### src/rtl/gate_exerciser_if.sv
// Bus between gate_exerciser and its surroundings: run control, gate stimulus/response, results.
// slave = exerciser side, master = controlling/observing side.
interface gate_exerciser_if;
    logic       start;
    logic       y_in;
    logic       a_out;
    logic       b_out;
    logic       busy;
    logic       done;
    logic       pass;
    logic [7:0] err_cnt;
    logic [3:0] fail_vec;

    modport slave (
        input  start, y_in,
        output a_out, b_out, busy, done, pass, err_cnt, fail_vec
    );

    modport master (
        output start, y_in,
        input  a_out, b_out, busy, done, pass, err_cnt, fail_vec
    );
endinterface

### src/rtl/gate_exerciser.sv
// Walks a 2-input NAND under test through its truth table, counts mismatches and reports pass/fail.
// Per-vector fail capture is built only when GATE_EXERCISER_FAIL_CAPTURE_EN is defined.
module gate_exerciser #(
    parameter int unsigned SETTLE_CYCLES = 2,
    parameter int unsigned LOOPS         = 1
) (
    input  logic            clk,
    input  logic            rst,
    gate_exerciser_if.slave ifc
);
    typedef enum logic [1:0] {IDLE, SETTLE, SAMPLE, DONE} state_e;

    localparam logic [7:0] SETTLE_LAST = 8'(SETTLE_CYCLES - 1);
    localparam logic [7:0] LOOP_LAST   = 8'(LOOPS - 1);

    state_e     state_q, state_d;
    logic [1:0] vec_q, vec_d;
    logic [7:0] loop_q, loop_d;
    logic [7:0] settle_q, settle_d;
    logic [7:0] err_q, err_d;
    logic       a_q, a_d, b_q, b_d;
    logic       busy_q, busy_d, done_q, done_d, pass_q, pass_d;
    logic       accept;
    logic       mismatch;

    assign accept   = (state_q == IDLE) && ifc.start;
    assign mismatch = (state_q == SAMPLE) && (ifc.y_in != ~(a_q & b_q));

    always_comb begin
        state_d  = state_q;
        vec_d    = vec_q;
        loop_d   = loop_q;
        settle_d = settle_q;
        err_d    = err_q;
        pass_d   = pass_q;
        case (state_q)
            IDLE: begin
                if (ifc.start) begin
                    state_d  = SETTLE;
                    vec_d    = '0;
                    loop_d   = '0;
                    settle_d = '0;
                    err_d    = '0;
                    pass_d   = 1'b0;
                end
            end
            SETTLE: begin
                if (settle_q == SETTLE_LAST) begin
                    state_d  = SAMPLE;
                    settle_d = '0;
                end else begin
                    settle_d = settle_q + 8'd1;
                end
            end
            SAMPLE: begin
                if (mismatch && (err_q != '1)) err_d = err_q + 8'd1;
                if (vec_q != 2'd3) begin
                    vec_d   = vec_q + 2'd1;
                    state_d = SETTLE;
                end else if (loop_q < LOOP_LAST) begin
                    vec_d   = '0;
                    loop_d  = loop_q + 8'd1;
                    state_d = SETTLE;
                end else begin
                    // pass must reflect the final sample, so it is taken from err_d
                    state_d = DONE;
                    pass_d  = (err_d == '0);
                end
            end
            DONE:    state_d = IDLE;
            default: state_d = IDLE;
        endcase
        a_d    = ((state_d == SETTLE) || (state_d == SAMPLE)) && vec_d[1];
        b_d    = ((state_d == SETTLE) || (state_d == SAMPLE)) && vec_d[0];
        busy_d = (state_d != IDLE);
        done_d = (state_d == DONE);
    end

    always_ff @(posedge clk or posedge rst) begin
        if (rst) begin
            state_q  <= IDLE;
            vec_q    <= '0;
            loop_q   <= '0;
            settle_q <= '0;
            err_q    <= '0;
            a_q      <= 1'b0;
            b_q      <= 1'b0;
            busy_q   <= 1'b0;
            done_q   <= 1'b0;
            pass_q   <= 1'b0;
        end else begin
            state_q  <= state_d;
            vec_q    <= vec_d;
            loop_q   <= loop_d;
            settle_q <= settle_d;
            err_q    <= err_d;
            a_q      <= a_d;
            b_q      <= b_d;
            busy_q   <= busy_d;
            done_q   <= done_d;
            pass_q   <= pass_d;
        end
    end

`ifdef GATE_EXERCISER_FAIL_CAPTURE_EN
    logic [3:0] fail_q, fail_d;

    always_comb begin
        fail_d = fail_q;
        if (accept) begin
            fail_d = '0;
        end else if (mismatch) begin
            fail_d[vec_q] = 1'b1;
        end
    end

    always_ff @(posedge clk or posedge rst) begin
        if (rst) fail_q <= '0;
        else     fail_q <= fail_d;
    end

    assign ifc.fail_vec = fail_q;
`else
    assign ifc.fail_vec = '0;
`endif

    assign ifc.a_out   = a_q;
    assign ifc.b_out   = b_q;
    assign ifc.busy    = busy_q;
    assign ifc.done    = done_q;
    assign ifc.pass    = pass_q;
    assign ifc.err_cnt = err_q;
endmodule
### src/flat_wrapper.sv
// flat-port wrapper written by rule: the top's interface ports become plain ports
module gate_exerciser_flat 
#(
    parameter int unsigned SETTLE_CYCLES = 2,
    parameter int unsigned LOOPS         = 1
)
  (clk, rst, ifc_start, ifc_y_in, ifc_a_out, ifc_b_out, ifc_busy, ifc_done, ifc_pass, ifc_err_cnt, ifc_fail_vec);
  gate_exerciser_if ifc_i ();
  input  logic clk;
  input  logic rst;
  input wire logic [$bits(ifc_i.start)-1:0] ifc_start;
  input wire logic [$bits(ifc_i.y_in)-1:0] ifc_y_in;
  output wire logic [$bits(ifc_i.a_out)-1:0] ifc_a_out;
  output wire logic [$bits(ifc_i.b_out)-1:0] ifc_b_out;
  output wire logic [$bits(ifc_i.busy)-1:0] ifc_busy;
  output wire logic [$bits(ifc_i.done)-1:0] ifc_done;
  output wire logic [$bits(ifc_i.pass)-1:0] ifc_pass;
  output wire logic [$bits(ifc_i.err_cnt)-1:0] ifc_err_cnt;
  output wire logic [$bits(ifc_i.fail_vec)-1:0] ifc_fail_vec;
  assign ifc_i.start = ifc_start;
  assign ifc_i.y_in = ifc_y_in;
  assign ifc_a_out = ifc_i.a_out;
  assign ifc_b_out = ifc_i.b_out;
  assign ifc_busy = ifc_i.busy;
  assign ifc_done = ifc_i.done;
  assign ifc_pass = ifc_i.pass;
  assign ifc_err_cnt = ifc_i.err_cnt;
  assign ifc_fail_vec = ifc_i.fail_vec;
  gate_exerciser #(.SETTLE_CYCLES(SETTLE_CYCLES), .LOOPS(LOOPS)) u_core (.clk(clk), .rst(rst), .ifc(ifc_i));
endmodule
### config.mk
export PLATFORM = ihp-sg13g2
export DESIGN_NAME = gate_exerciser_flat
export DESIGN_NICKNAME = d
export VERILOG_FILES = /design/src/rtl/gate_exerciser_if.sv /design/src/rtl/gate_exerciser.sv /design/src/flat_wrapper.sv
export SDC_FILE = /design/constraint.sdc
export NUM_CORES = 1
export LEC_CHECK = 0
export BUFFER_PORTS_ARGS = -buffer_cell sg13g2_buf_4
export CAP_MARGIN = 20
export CORE_MARGIN = 24
export CORE_UTILIZATION = 40
export DETAILED_ROUTE_END_ITERATION = 12
export PLACE_DENSITY_LB_ADDON = 0.05
export SLEW_MARGIN = 20
export SYNTH_ARGS = -nofsm -noshare
export SYNTH_HDL_FRONTEND = slang
export SYNTH_SLANG_ARGS = --single-unit
export TNS_END_PERCENT = 50
### constraint.sdc
create_clock -name clk -period 0.98 [get_ports clk]
set_clock_uncertainty 0.1 [all_clocks]
set_input_delay 0.049 -clock clk [delete_from_list [all_inputs] [get_ports clk]]
set_output_delay 0.049 -clock clk [all_outputs]
set_load 0.01 [all_outputs]
* After elaboration in Yosys (flattened, before gate mapping) *
Index checks and enable logic that the tools add are counted.
Widths: inputs -> output; s select.

operators by class
  equality and inequality tests = 12
  reductions and logical operators = 13
  add/subtract/negate cells = 3
  mux-type cells = 16
  bitwise gates (word level) = 2

operators with widths
  cell                 count
  $mux 8               4
  $pmux 8 s2           2
  $add 8x1->8 const B  2
  $mux 2               5
  $eq 2x2->1 const B   4
  $eq 8x1->1 const B   1
  $logic_not 8->1      1
  $ne 8x8->1 const B   1
  $pmux 2 s4           1
  $ne 2x2->1 const B   3
  $reduce_bool 2->1    3
  $eq 2x1->1 const B   2
  $logic_and 1x1->1    4
  $pmux 2 s2           1
  $reduce_and 2->1     2
  $reduce_and 3->1     1
  $add 2x1->2 const B  1
  $logic_not 2->1      1
  $mux 1               2
  $pmux 1 s2           1
  $and 1x1->1          1
  $logic_or 1x1->1     1
  $ne 1x1->1           1
  $not 1->1            1

storage, ports and cells
  bits in registers = 25
  output and inout port bits = 17
  bits of input ports = 4
  word-level logic and storage cells = 55

* Logic depth before layout (Yosys ltp) *
Gate-level depths: netlist of the first run.

  depth after elaboration = 10
  depth in mapped cells = 6
  depth with buffers taken out = 5

* Worst setup path after synthesis of the first run *
Ideal clock, no wire load.

  kind = register to register
  from = register u_core.state_q[1]
  to = register u_core.err_q[6], in the netlist u_core.ifc.err_cnt[6]
  data required time = 0.761 ns
  cell stages (with the launch flop) = 7
  clock period less this slack = 1.034 ns
  buffers on the path = 1
  setup time = 0.119 ns
  path slack = -0.054 ns
  data arrival time = 0.815 ns
  path through = dfrbpq_1 -> buf_8 -> nand3b_1 -> a21oi_2 -> nand3_1 -> or4_1 -> nand3_1

on the way
  cells in the longest elaborated chain, start to end = 6
  elaborated cells on any way between the ends = 10
  classes of those cells = 2 x eq/ne; 3 x mux; 5 x reduce/logical

ends and longest elaborated chain
  what                    line                                        RTL
  start, declared         gate_exerciser.sv:16                        state_e state_q, state_d;
  start signal, assigned  gate_exerciser.sv:92                        state_q <= state_d;
  $eq 2x2->1              gate_exerciser.sv:27, gate_exerciser.sv:36
  $logic_and 1x1->1       gate_exerciser.sv:27                        assign mismatch = (state_q == SAMPLE) && (ifc.y_in != ~(a_q & b_q));
  $logic_and 1x1->1       gate_exerciser.sv:56                        if (mismatch && (err_q != '1)) err_d = err_q + 8'd1;
  $mux 8                  gate_exerciser.sv:56
  $mux 8                  gate_exerciser.sv:36                        case (state_q)
  $pmux 8 s2              gate_exerciser.sv:36
  end signal, assigned    gate_exerciser.sv:96                        err_q <= err_d;
  end, declared           gate_exerciser.sv:20                        logic [7:0] err_q, err_d;

Several ways; a longest one is shown, not always the timed one. The select of a mux whose other input is x is not followed.
A chain may end at the register's enable or synchronous reset.

* Final worst setup path of the first run *
  from = register u_core.b_q, in the netlist u_core.ifc.b_out
  to = register u_core.err_q[4], in the netlist u_core.ifc.err_cnt[4]

on the way
  cells in the longest elaborated chain, start to end = 8

ends and longest elaborated chain
  what                    line                  RTL
  start, declared         gate_exerciser.sv:21  logic a_q, a_d, b_q, b_d;
  start signal, assigned  gate_exerciser.sv:87  b_q <= 1'b0;
  start signal, assigned  gate_exerciser.sv:98  b_q <= b_d;
  $and 1x1->1             gate_exerciser.sv:27
  $not 1->1               gate_exerciser.sv:27
  $ne 1x1->1              gate_exerciser.sv:27
  $logic_and 1x1->1       gate_exerciser.sv:27
  $logic_and 1x1->1       gate_exerciser.sv:56
  $mux 8                  gate_exerciser.sv:56
  $mux 8                  gate_exerciser.sv:36
  $pmux 8 s2              gate_exerciser.sv:36

No other way between the ends. The select of a mux whose other input is x is not followed.

==> results of run 1 <==
==> metrics by stage <==
step | utilization | setup TNS, ns | area (um^2) | instances
finish | 0.568 | -0.565 | 3150 | 225
global route | 0.568 | -1.55 | 3150 | 225
CTS | 0.559 | -0.515 | 3100 | 225
detailed placement | 0.530 | -1.01 | 2940 | 214
global placement | 0.530 | -0.728 | 2940 | 214
floorplan | - | -0.0878 | 2430 | 161
==> state kept, by name, summed over array words and instances (netlist names) <==
signal,count
u_core.settle_q,8
u_core.ifc.b_out,1
u_core.state_q,2
u_core.ifc.err_cnt,8
u_core.ifc.pass,1
u_core.ifc.done,1
u_core.vec_q,2
u_core.ifc.busy,1
u_core.ifc.a_out,1
==> layout by cell type (no fill, tap or decap), drive strengths merged <==
cell and n:
nand2b 3, nor2b 1, dlygate4sd3 1, nor3 6
a22oi 10, and4 1, mux2 2, nand4 3
nand2 16, or4 1, nor2 14, o21ai 18
a21o 5, nand3b 2, inv 20, nand3 9
buf 69, tielo 4, dfrbpq 25, nor4 3
or2 2, a21oi 9, and2 1
==> power groups by stage <==
stage	registers (mW)	logic (mW)	clock network [mW]
2_1_floorplan	1.31	0.0230	0
3_3_place_gp	1.31	0.0469	0
3_5_place_dp	1.31	0.0470	0
4_1_cts	1.30	0.0503	0.438
5_1_grt	1.29	0.0565	0.486
6_report	1.30	0.0506	0.425
==> per-layer routing <==
layer / wire length (um) / track usage / vias to the layer above
Metal5: 0 / 0 / -
Metal3: 2420 / 0.0810 / 12
Metal2: 2340 / 0.101 / 588
Metal4: 36 / 0 / 0
Metal1: - / - / 690
==> worst max-delay path: stages, from the launching register on <==
cell and delay, ns:
sg13g2_dfrbpq_2 0.19, sg13g2_a21o_1 0.14, sg13g2_a21oi_2 0.12, sg13g2_nand4_1 0.18, sg13g2_o21ai_1 0.13, sg13g2_nand3_1 0.08
==> cell type report <==
class                           instances  area share
Sequential cell                        25       0.393
Multi-Input combinational cell        106       0.333
Timing Repair Buffer                   65       0.207
Inverter                               17      0.0299
Clock buffer                            5      0.0230
Tie cell                                4     0.00921
Clock inverter                          3     0.00518
==> how the worst min path moves through the flow <==
| stage | endpoint | cells after the start | slack (ns) |
|---|---|---|---|
| 2_1_floorplan | u_core.ifc.busy | 2 | 0.06 |
| 3_3_place_gp | ifc_busy | 1 | 0.18 |
| 3_5_place_dp | ifc_busy | 1 | 0.18 |
| 4_1_cts | u_core.ifc.err_cnt[1] | 5 | 0.13 |
| 5_1_grt | u_core.ifc.err_cnt[1] | 5 | 0.14 |
| 6_report | u_core.ifc.err_cnt[1] | 5 | 0.13 |
==> cell families after synthesis <==
group	after synthesis	share of synthesized area
buffers and inverters	26	0.0725
AO/OA/AOI/OAI	42	0.176
multiplexers	2	0.0151
AND/OR/NAND/NOR	62	0.224
other	1	0.00302
flip-flops	25	0.510
==> what timing repair did <==
item,CTS,global route
hold buffers,1,0
setup buffers,2,0
setup endpoints to repair,19,18
pin swaps,13,13
resized for setup,12,11
endpoints found under the hold margin,1,0
==> impl_metrics.json, run 1 <==
{
  "grt_pass1_vias": 1381,
  "power.share.combinational": 0.029,
  "regToRegStartpoint": "u_core.ifc.b_out",
  "final.hold.worst_slack_ns": 0.128,
  "timing.critical_path.to_type": "register",
  "synth.cells.most_frequent": "25 x sg13g2_dfrbpq_1, 18 x sg13g2_o21ai_1, 17 x sg13g2_inv_1, 16 x sg13g2_nand2_1, 14 x sg13g2_nor2_1",
  "ys.flop_type": "sg13g2_dfrbpq_1",
  "cts_tree": "done",
  "crit_reg_reg_endpoint": "u_core.ifc.err_cnt[4]",
  "clock_path_buffers": 2,
  "failed_checks": "negative setup slack",
  "static-leakage-power_nw": 164,
  "setup.worst_path.end": "u_core.ifc.err_cnt[4]",
  "initial_antenna_violation_count": 0,
  "drt_wl_total_um": 4800,
  "pin_count_of_the_biggest_net_entering_global_routing": 9,
  "grt_pass1_wl_um": 8060,
  "worst-r2r-cell-count": 5,
  "clkLatencyLatePin_ns": 0.20,
  "cts_made_buffers": 5,
  "vdd_drop_max_mv": 4.25,
  "synth.distinct_cells": 24,
  "ff_latch_area_mm2": 0.00124,
  "tightest_slew_margin_relative_to_the_limit": 0.904,
  "critPathLaunchType": "register",
  "core.rowCount": 19,
  "internal_power_mw": 1.51,
  "gp_congestion": 0.504,
  "critical_path.max_fanout": 4,
  "holdCritStartpoint": "ifc_y_in",
  "cts-root-buf": "sg13g2_buf_4",
  "synth_largest_area_cell": "sg13g2_dfrbpq_1",
  "top_level_ports": 21,
  "seq_power_share": 0.731,
  "die_height_um": 125,
  "initial_utilization": 0.433,
  "gr-total-overflow": 0,
  "synth_cells": 158,
  "power_switching_uw": 258,
  "detail_route.wl_per_cell_um": 21.4,
  "cellPowerDensity_mw_per_mm2": 562,
  "fmax_mhz": 937,
  "fillerInstances": 327,
  "criticalPathCategory": "reg2reg",
  "yosys_register_bits": 25,
  "worst_ep_required_time_ns": 0.96,
  "layout_worst_path_cycle_share": 1.09,
  "route.detailed.vias_per_inst": 5.73,
  "rsz0062_at_grt": "yes",
  "clock_tree.htree_level_count": 2,
  "design.core.area_mm2": 0.00555,
  "dp_hpwl_um": 3780,
  "yosys_warnings": 1,
  "reg2reg_setup_slack_ns": -0.09,
  "area_delta_synth_final_pct": 31.2,
  "dp_worst_setup_slack_ns": -0.0946,
  "run_status": "finished with violations",
  "synth_top_area_frac": 0.510,
  "clk_pin_slew_worst_paths_ns": 0.05,
  "via_count": 1290,
  "post_synth_instance_area_mm2": 0.00240,
  "dr.first_iter.drc_count": 44,
  "finalSetupViolCount": 9,
  "critical_path_arrival_ns": 1.04,
  "layout-drive-gt1-share": 0.222,
  "cap_violations": 0,
  "placement.io_buffers": 16,
  "floorplan.die.width_um": 125,
  "fp.dieArea_mm2": 0.0157,
  "finalWorstSetupSlack_ns": -0.0872,
  "finalPower_mw": 1.77,
  "sw_frac_of_total": 0.146,
  "multi_input_area_mm2": 0.00105,
  "fanout_violations": 0,
  "grt_use_total": 0.0451,
  "minimum_clock_period_ns": 1.07,
  "synth-seq-area-share": 0.510,
  "timing_hold_violations_final": 0,
  "clock_power_share": 0.240,
  "design.final.nets": 228,
  "tritoncts_num_sinks": 25,
  "antenna-diode-count": 0,
  "crit_path_start": "u_core.ifc.b_out",
  "drc": 0,
  "worstHoldPathType": "in2reg",
  "most_instantiated_library_cell_after_synthesis": "sg13g2_dfrbpq_1",
  "remaining_antenna_violation_count_after_routing": 0,
  "synth.area.top_cells": "sg13g2_dfrbpq_1 51%, sg13g2_o21ai_1 6.8%, sg13g2_nand2_1 4.8%",
  "n_tap_cell": 0,
  "detailedRoute.firstPassIterationCount": 4,
  "finalMaxSlewViolations": 0,
  "synth_area_per_cell_um2": 15.2,
  "timing_worst_slew_pin_value_ns": 0.240
}
No activity file was read; power rests on OpenSTA's default activity.
==> inputs of run 2 (changes only) <==
--- a/config.mk
+++ b/config.mk
@@ -8,8 +8,9 @@
 export BUFFER_PORTS_ARGS = -buffer_cell sg13g2_buf_4
 export CAP_MARGIN = 20
 export CORE_MARGIN = 24
-export CORE_UTILIZATION = 40
+export CORE_UTILIZATION = 51
 export DETAILED_ROUTE_END_ITERATION = 12
+export GPL_ROUTABILITY_DRIVEN = 0
 export PLACE_DENSITY_LB_ADDON = 0.05
 export SLEW_MARGIN = 20
 export SYNTH_ARGS = -nofsm -noshare
==> impl_metrics.json, run 2 (synthesis results as in run 1) <==
{
  "run_status": "finished with violations",
  "failed_checks": "negative setup slack",
  "sw_frac_of_total": 0.151,
  "cp_cell_sequence": "nand3_1, a21oi_2, nand3_1, or4_1, nand3_1",
  "die_height_um": 117,
  "most-common-layout-cells": "35 x sg13g2_buf_1, 20 x sg13g2_inv_1, 19 x sg13g2_buf_4, 18 x sg13g2_o21ai_1, 18 x sg13g2_dfrbpq_1",
  "gr-total-overflow": 0,
  "cap_violations": 0,
  "cts_made_buffers": 5,
  "grt_pass1_wl_um": 7750,
  "initial_utilization": 0.548,
  "cts_tree": "done",
  "dp_worst_setup_slack_ns": -0.0836,
  "worst_ep_required_time_ns": 0.98,
  "tightest_slew_margin_relative_to_the_limit": 0.929,
  "finalPower_mw": 1.67,
  "timing_hold_violations_final": 0,
  "critical_path.most_common_cell": "sg13g2_nand3_1",
  "layout-drive-gt1-share": 0.268,
  "finalSetupViolCount": 9,
  "top_level_ports": 21,
  "minimum_clock_period_ns": 1.09,
  "design.core.area_mm2": 0.00438,
  "fanout_violations": 0,
  "critical_path_arrival_ns": 1.09,
  "tritoncts_num_sinks": 25,
  "grt_pass1_vias": 1313,
  "cp_slowest_cell": "sg13g2_dfrbpq_2",
  "ff_latch_area_mm2": 0.00124,
  "placement.io_buffers": 16,
  "clock_tree.htree_level_count": 2,
  "area_delta_synth_final_pct": 33.9,
  "drc": 0,
  "finalWorstSetupSlack_ns": -0.108,
  "core.rowCount": 17,
  "cpLargestDelayFamily": "simple AND/OR/NAND/NOR gates",
  "mostFrequentLayoutCell": "sg13g2_buf_1",
  "n_tap_cell": 0,
  "drt_wl_total_um": 4900,
  "power_switching_uw": 253,
  "static-leakage-power_nw": 92.8,
  "floorplan.die.width_um": 117,
  "wl_metal4_um": 163,
  "cellPowerDensity_mw_per_mm2": 520,
  "dr.first_iter.drc_count": 75,
  "cts-root-buf": "sg13g2_buf_2",
  "clkLatencyLatePin_ns": 0.21,
  "layout_worst_path_cycle_share": 1.11,
  "worstHoldPathType": "in2async",
  "detail_route.wl_per_cell_um": 21.5,
  "fp.dieArea_mm2": 0.0136,
  "antenna-diode-count": 0,
  "fmax_mhz": 919,
  "pin_count_of_the_biggest_net_entering_global_routing": 9,
  "wl_metal3_um": 2290,
  "vdd_drop_max_mv": 4.44,
  "remaining_antenna_violation_count_after_routing": 0,
  "seq_power_share": 0.768,
  "wl_metal2_um": 2450,
  "critical_path.max_fanout": 4,
  "timing_worst_slew_pin_value_ns": 0.177,
  "fillerInstances": 208,
  "detailedRoute.firstPassIterationCount": 4,
  "grt_use_total": 0.0502,
  "clk_pin_slew_worst_paths_ns": 0.08,
  "initial_antenna_violation_count": 0,
  "critPathLaunchType": "register",
  "route.detailed.vias_per_inst": 5.76,
  "finalMaxSlewViolations": 0,
  "clock_path_buffers": 2,
  "timing.critical_path.to_type": "register",
  "cpPeakStageDelay_ns": 0.21,
  "via_count": 1313,
  "clock_power_share": 0.198,
  "multi_input_area_mm2": 0.00109,
  "final.hold.worst_slack_ns": 0.0747,
  "power.share.combinational": 0.034,
  "criticalPathCategory": "reg2reg",
  "rsz0062_at_grt": "yes",
  "design.final.nets": 231,
  "internal_power_mw": 1.42,
  "utilization": 0.734,
  "dp_hpwl_um": 3720,
  "setup-tns-final_ns": -0.594,
  "timing.critical_path.buf_inv": 0
}
## run 2: cell type report
class                      count  share of cell area
clock inverter                 3             0.00508
multi-input combinational    106               0.338
clock buffer                   5              0.0141
inverter                      17              0.0288
sequential                    25               0.385
tie                            4             0.00902
timing repair buffer          68               0.220
## run 2: worst paths after layout
| path | from | cells past startpoint | slack [ns] | endpoint |
|---|---|---|---|---|
| max in group asynchronous | rst | 3 | 0.48 | u_core.ifc.pass |
| hold reg to reg | u_core.ifc.pass | 2 | 0.22 | u_core.ifc.pass |
| hold / removal | rst | 2 | 0.07 | u_core.settle_q[2] |
| setup / recovery | u_core.ifc.a_out | 5 | -0.11 | u_core.ifc.err_cnt[6] |
| min in group clk | ifc_y_in | 6 | 0.16 | u_core.ifc.err_cnt[1] |
| setup reg to reg | u_core.ifc.a_out | 5 | -0.11 | u_core.ifc.err_cnt[6] |
## run 2: worst reg2reg max path, delay by kind of cell, from the launching register on
| family | cells | stage delay [ns] |
|---|---|---|
| AOI/OAI and AO/OA | 1 | 0.15 |
| DFF | 1 | 0.21 |
| and+or+nand+nor | 4 | 0.52 |
## run 2: what timing repair did
action / in CTS / in global routing
setup endpoints to repair: 17 / 20
hold buffers: 1 / 0
setup buffers: 3 / 6
endpoints found under the hold margin: 2 / 0
pin swaps: 7 / 14
resized for setup: 11 / 21
## run 2: power by group through the flow
stage | Sequential (mW) | Clock (mW) | Combinational, mW
5_1_grt | 1.28 | 0.372 | 0.0628
2_1_floorplan | 1.31 | 0 | 0.0230
3_5_place_dp | 1.31 | 0 | 0.0499
3_3_place_gp | 1.31 | 0 | 0.0484
4_1_cts | 1.28 | 0.334 | 0.0545
6_report | 1.29 | 0.331 | 0.0576
## run 2: stage by stage
step	cells	cell area, um^2
after floorplan	161	2430
after global placement	211	2930
after detailed placement	211	2930
after CTS	223	3060
after global routing	228	3220
final	228	3220
## run 2: metal layers
metal   up-vias  GRT usage  share of wire
Metal1      695          -              -
Metal2      588      0.120           0.50
Metal5        -          0              0
Metal4        0          0          0.033
Metal3       30     0.0847           0.47
==> inputs of run 3 (changes only) <==
--- a/config.mk
+++ b/config.mk
@@ -8,7 +8,8 @@
 export BUFFER_PORTS_ARGS = -buffer_cell sg13g2_buf_4
 export CAP_MARGIN = 20
 export CORE_MARGIN = 24
-export CORE_UTILIZATION = 51
+export CORE_UTILIZATION = 23
+export CTS_CLUSTER_DIAMETER = 60
 export DETAILED_ROUTE_END_ITERATION = 12
 export GPL_ROUTABILITY_DRIVEN = 0
 export PLACE_DENSITY_LB_ADDON = 0.05
==> impl_metrics.json, run 3 (synthesis results as in run 1) <==
{
  "cts_made_buffers": 5,
  "power.share.combinational": 0.030,
  "clock_tree.htree_level_count": 2,
  "gr-total-overflow": 0,
  "final.hold.worst_slack_ns": 0.0571,
  "n_tap_cell": 0,
  "grt_pass1_wl_um": 8650,
  "setup-tns-final_ns": -0.782,
  "cts-root-buf": "sg13g2_buf_4",
  "tightest_slew_margin_relative_to_the_limit": 0.925,
  "clock_path_buffers": 2,
  "timing.critical_path.buf_inv": 0,
  "worst_ep_required_time_ns": 0.96,
  "clk_pin_slew_worst_paths_ns": 0.05,
  "top_level_ports": 21,
  "vdd_drop_max_mv": 6.22,
  "timing_worst_slew_pin_value_ns": 0.189,
  "post-place-cells": 221,
  "regToRegStartpoint": "u_core.ifc.b_out",
  "finalSetupViolCount": 10,
  "dp_hpwl_um": 4340,
  "clock_power_share": 0.248,
  "pin_count_of_the_biggest_net_entering_global_routing": 9,
  "grt_use_total": 0.0346,
  "most-common-layout-cells": "42 x sg13g2_buf_1, 24 x sg13g2_buf_4, 20 x sg13g2_inv_1, 18 x sg13g2_o21ai_1, 18 x sg13g2_dfrbpq_1",
  "cts_tree": "done",
  "fanout_violations": 0,
  "minimum_clock_period_ns": 1.10,
  "initial_utilization": 0.240,
  "run_status": "finished with violations",
  "initial_antenna_violation_count": 0,
  "area_delta_synth_final_pct": 35.2,
  "die_height_um": 150,
  "finalPower_mw": 1.79,
  "worst-r2r-cell-count": 5,
  "drt_wl_total_um": 5600,
  "remaining_antenna_violation_count_after_routing": 0,
  "cellPowerDensity_mw_per_mm2": 552,
  "criticalPathCategory": "reg2reg",
  "sw_frac_of_total": 0.156,
  "timing.critical_path.to_type": "register",
  "detail_route.wl_per_cell_um": 23.8,
  "critPathLaunchType": "register",
  "antenna-diode-count": 0,
  "timing_hold_violations_final": 0,
  "failed_checks": "negative setup slack",
  "cpPeakStageDelay_ns": 0.20,
  "core.rowCount": 26,
  "fp.dieArea_mm2": 0.0226,
  "seq_power_share": 0.722,
  "crit_reg_reg_endpoint": "u_core.ifc.err_cnt[4]",
  "static-leakage-power_nw": 437,
  "finalWorstSetupSlack_ns": -0.117,
  "critical_path.max_fanout": 4,
  "power_switching_uw": 279,
  "placement.io_buffers": 16,
  "internal_power_mw": 1.51,
  "utilization": 0.325,
  "detailedRoute.firstPassIterationCount": 4,
  "layout_worst_path_cycle_share": 1.12,
  "rsz0062_at_grt": "yes",
  "design.core.area_mm2": 0.0100,
  "finalMaxSlewViolations": 0,
  "worstHoldPathType": "in2async",
  "cp_cell_sequence": "a21o_1, a21oi_2, nand4_1, o21ai_1, nand3_1",
  "mostFrequentLayoutCell": "sg13g2_buf_1",
  "drc": 0,
  "dr.first_iter.drc_count": 55,
  "grt_pass1_vias": 1359,
  "via_count": 1324,
  "reg2reg_setup_slack_ns": -0.12,
  "fmax_mhz": 912,
  "floorplan.die.width_um": 150,
  "design.final.nets": 238,
  "cap_violations": 0,
  "tritoncts_num_sinks": 25,
  "critical_path_arrival_ns": 1.07,
  "clkLatencyLatePin_ns": 0.20,
  "cpLargestDelayFamily": "compound AO/OA/AOI/OAI gates",
  "route.detailed.vias_per_inst": 5.63,
  "layout-drive-gt1-share": 0.243,
  "finalNonFillerCells": 235,
  "cp_slowest_cell": "sg13g2_dfrbpq_2"
}
==> run 3: changes by cell type in the layout (fill, tap and decap cells not counted) <==
cell            change
sg13g2_nor4_2       -2
sg13g2_buf_4        +5
sg13g2_nand2_2      -1
sg13g2_buf_8        -1
sg13g2_buf_1        +7
sg13g2_nor3_2       -1
sg13g2_nor3_1       +1
sg13g2_buf_2        -4
sg13g2_nand2_1      +1
sg13g2_nor4_1       +2
==> run 3: worst min-delay path: stages <==
cell	delay [ns]
sg13g2_buf_4	0.06
sg13g2_inv_1	0.05
sg13g2_buf_8	0.09
==> run 3: routing by layer <==
metal	vias to the layer above	wire length, um	track usage
Metal2	600	3060	0.0847
Metal1	714	-	-
Metal5	-	0	0
Metal4	0	27	0
Metal3	10	2510	0.0570
==> run 3: area by class of cell <==
type,count,area (um^2)
multi-input combinational,106,1060
inverter,17,92.5
sequential,25,1240
clock buffer,5,72.6
timing repair buffer,75,744
fill,684,6750
clock inverter,3,16.3
tie,4,29.0
==> run 3: stage by stage <==
step	setup slack, ns	instance area [um^2]
CTS	-0.0986	3180
global placement	-0.0846	3000
finish	-0.117	3250
floorplan	-0.0538	2430
global route	-0.195	3250
detailed placement	-0.130	3000
==> run 3: how the worst max path moves through the flow <==
stage / start / end / depth (start not counted)
after global routing: u_core.ifc.b_out / u_core.ifc.err_cnt[4] / 5
final: u_core.ifc.b_out / u_core.ifc.err_cnt[4] / 5
after floorplan: u_core.state_q[1] / u_core.ifc.err_cnt[6] / 6
after global placement: u_core.ifc.b_out / u_core.ifc.err_cnt[2] / 6
after CTS: u_core.ifc.a_out / u_core.ifc.err_cnt[6] / 6
after detailed placement: u_core.ifc.b_out / u_core.ifc.err_cnt[2] / 6
==> run 3: timing repair <==
item                                   in CTS  in global routing
resized for setup                          18                  7
pin swaps                                  13                  9
endpoints found under the hold margin       2                  0
setup buffers                               2                  3
hold buffers                                1                  0
setup endpoints to repair                  21                 19
==> run 3: power groups by stage <==
stage	combinational [mW]	sequential, mW	clock [mW]
final	0.0535	1.29	0.444
after global routing	0.0594	1.29	0.504
after CTS	0.0539	1.29	0.467
after detailed placement	0.0499	1.31	0
after global placement	0.0492	1.31	0
after floorplan	0.0230	1.31	0
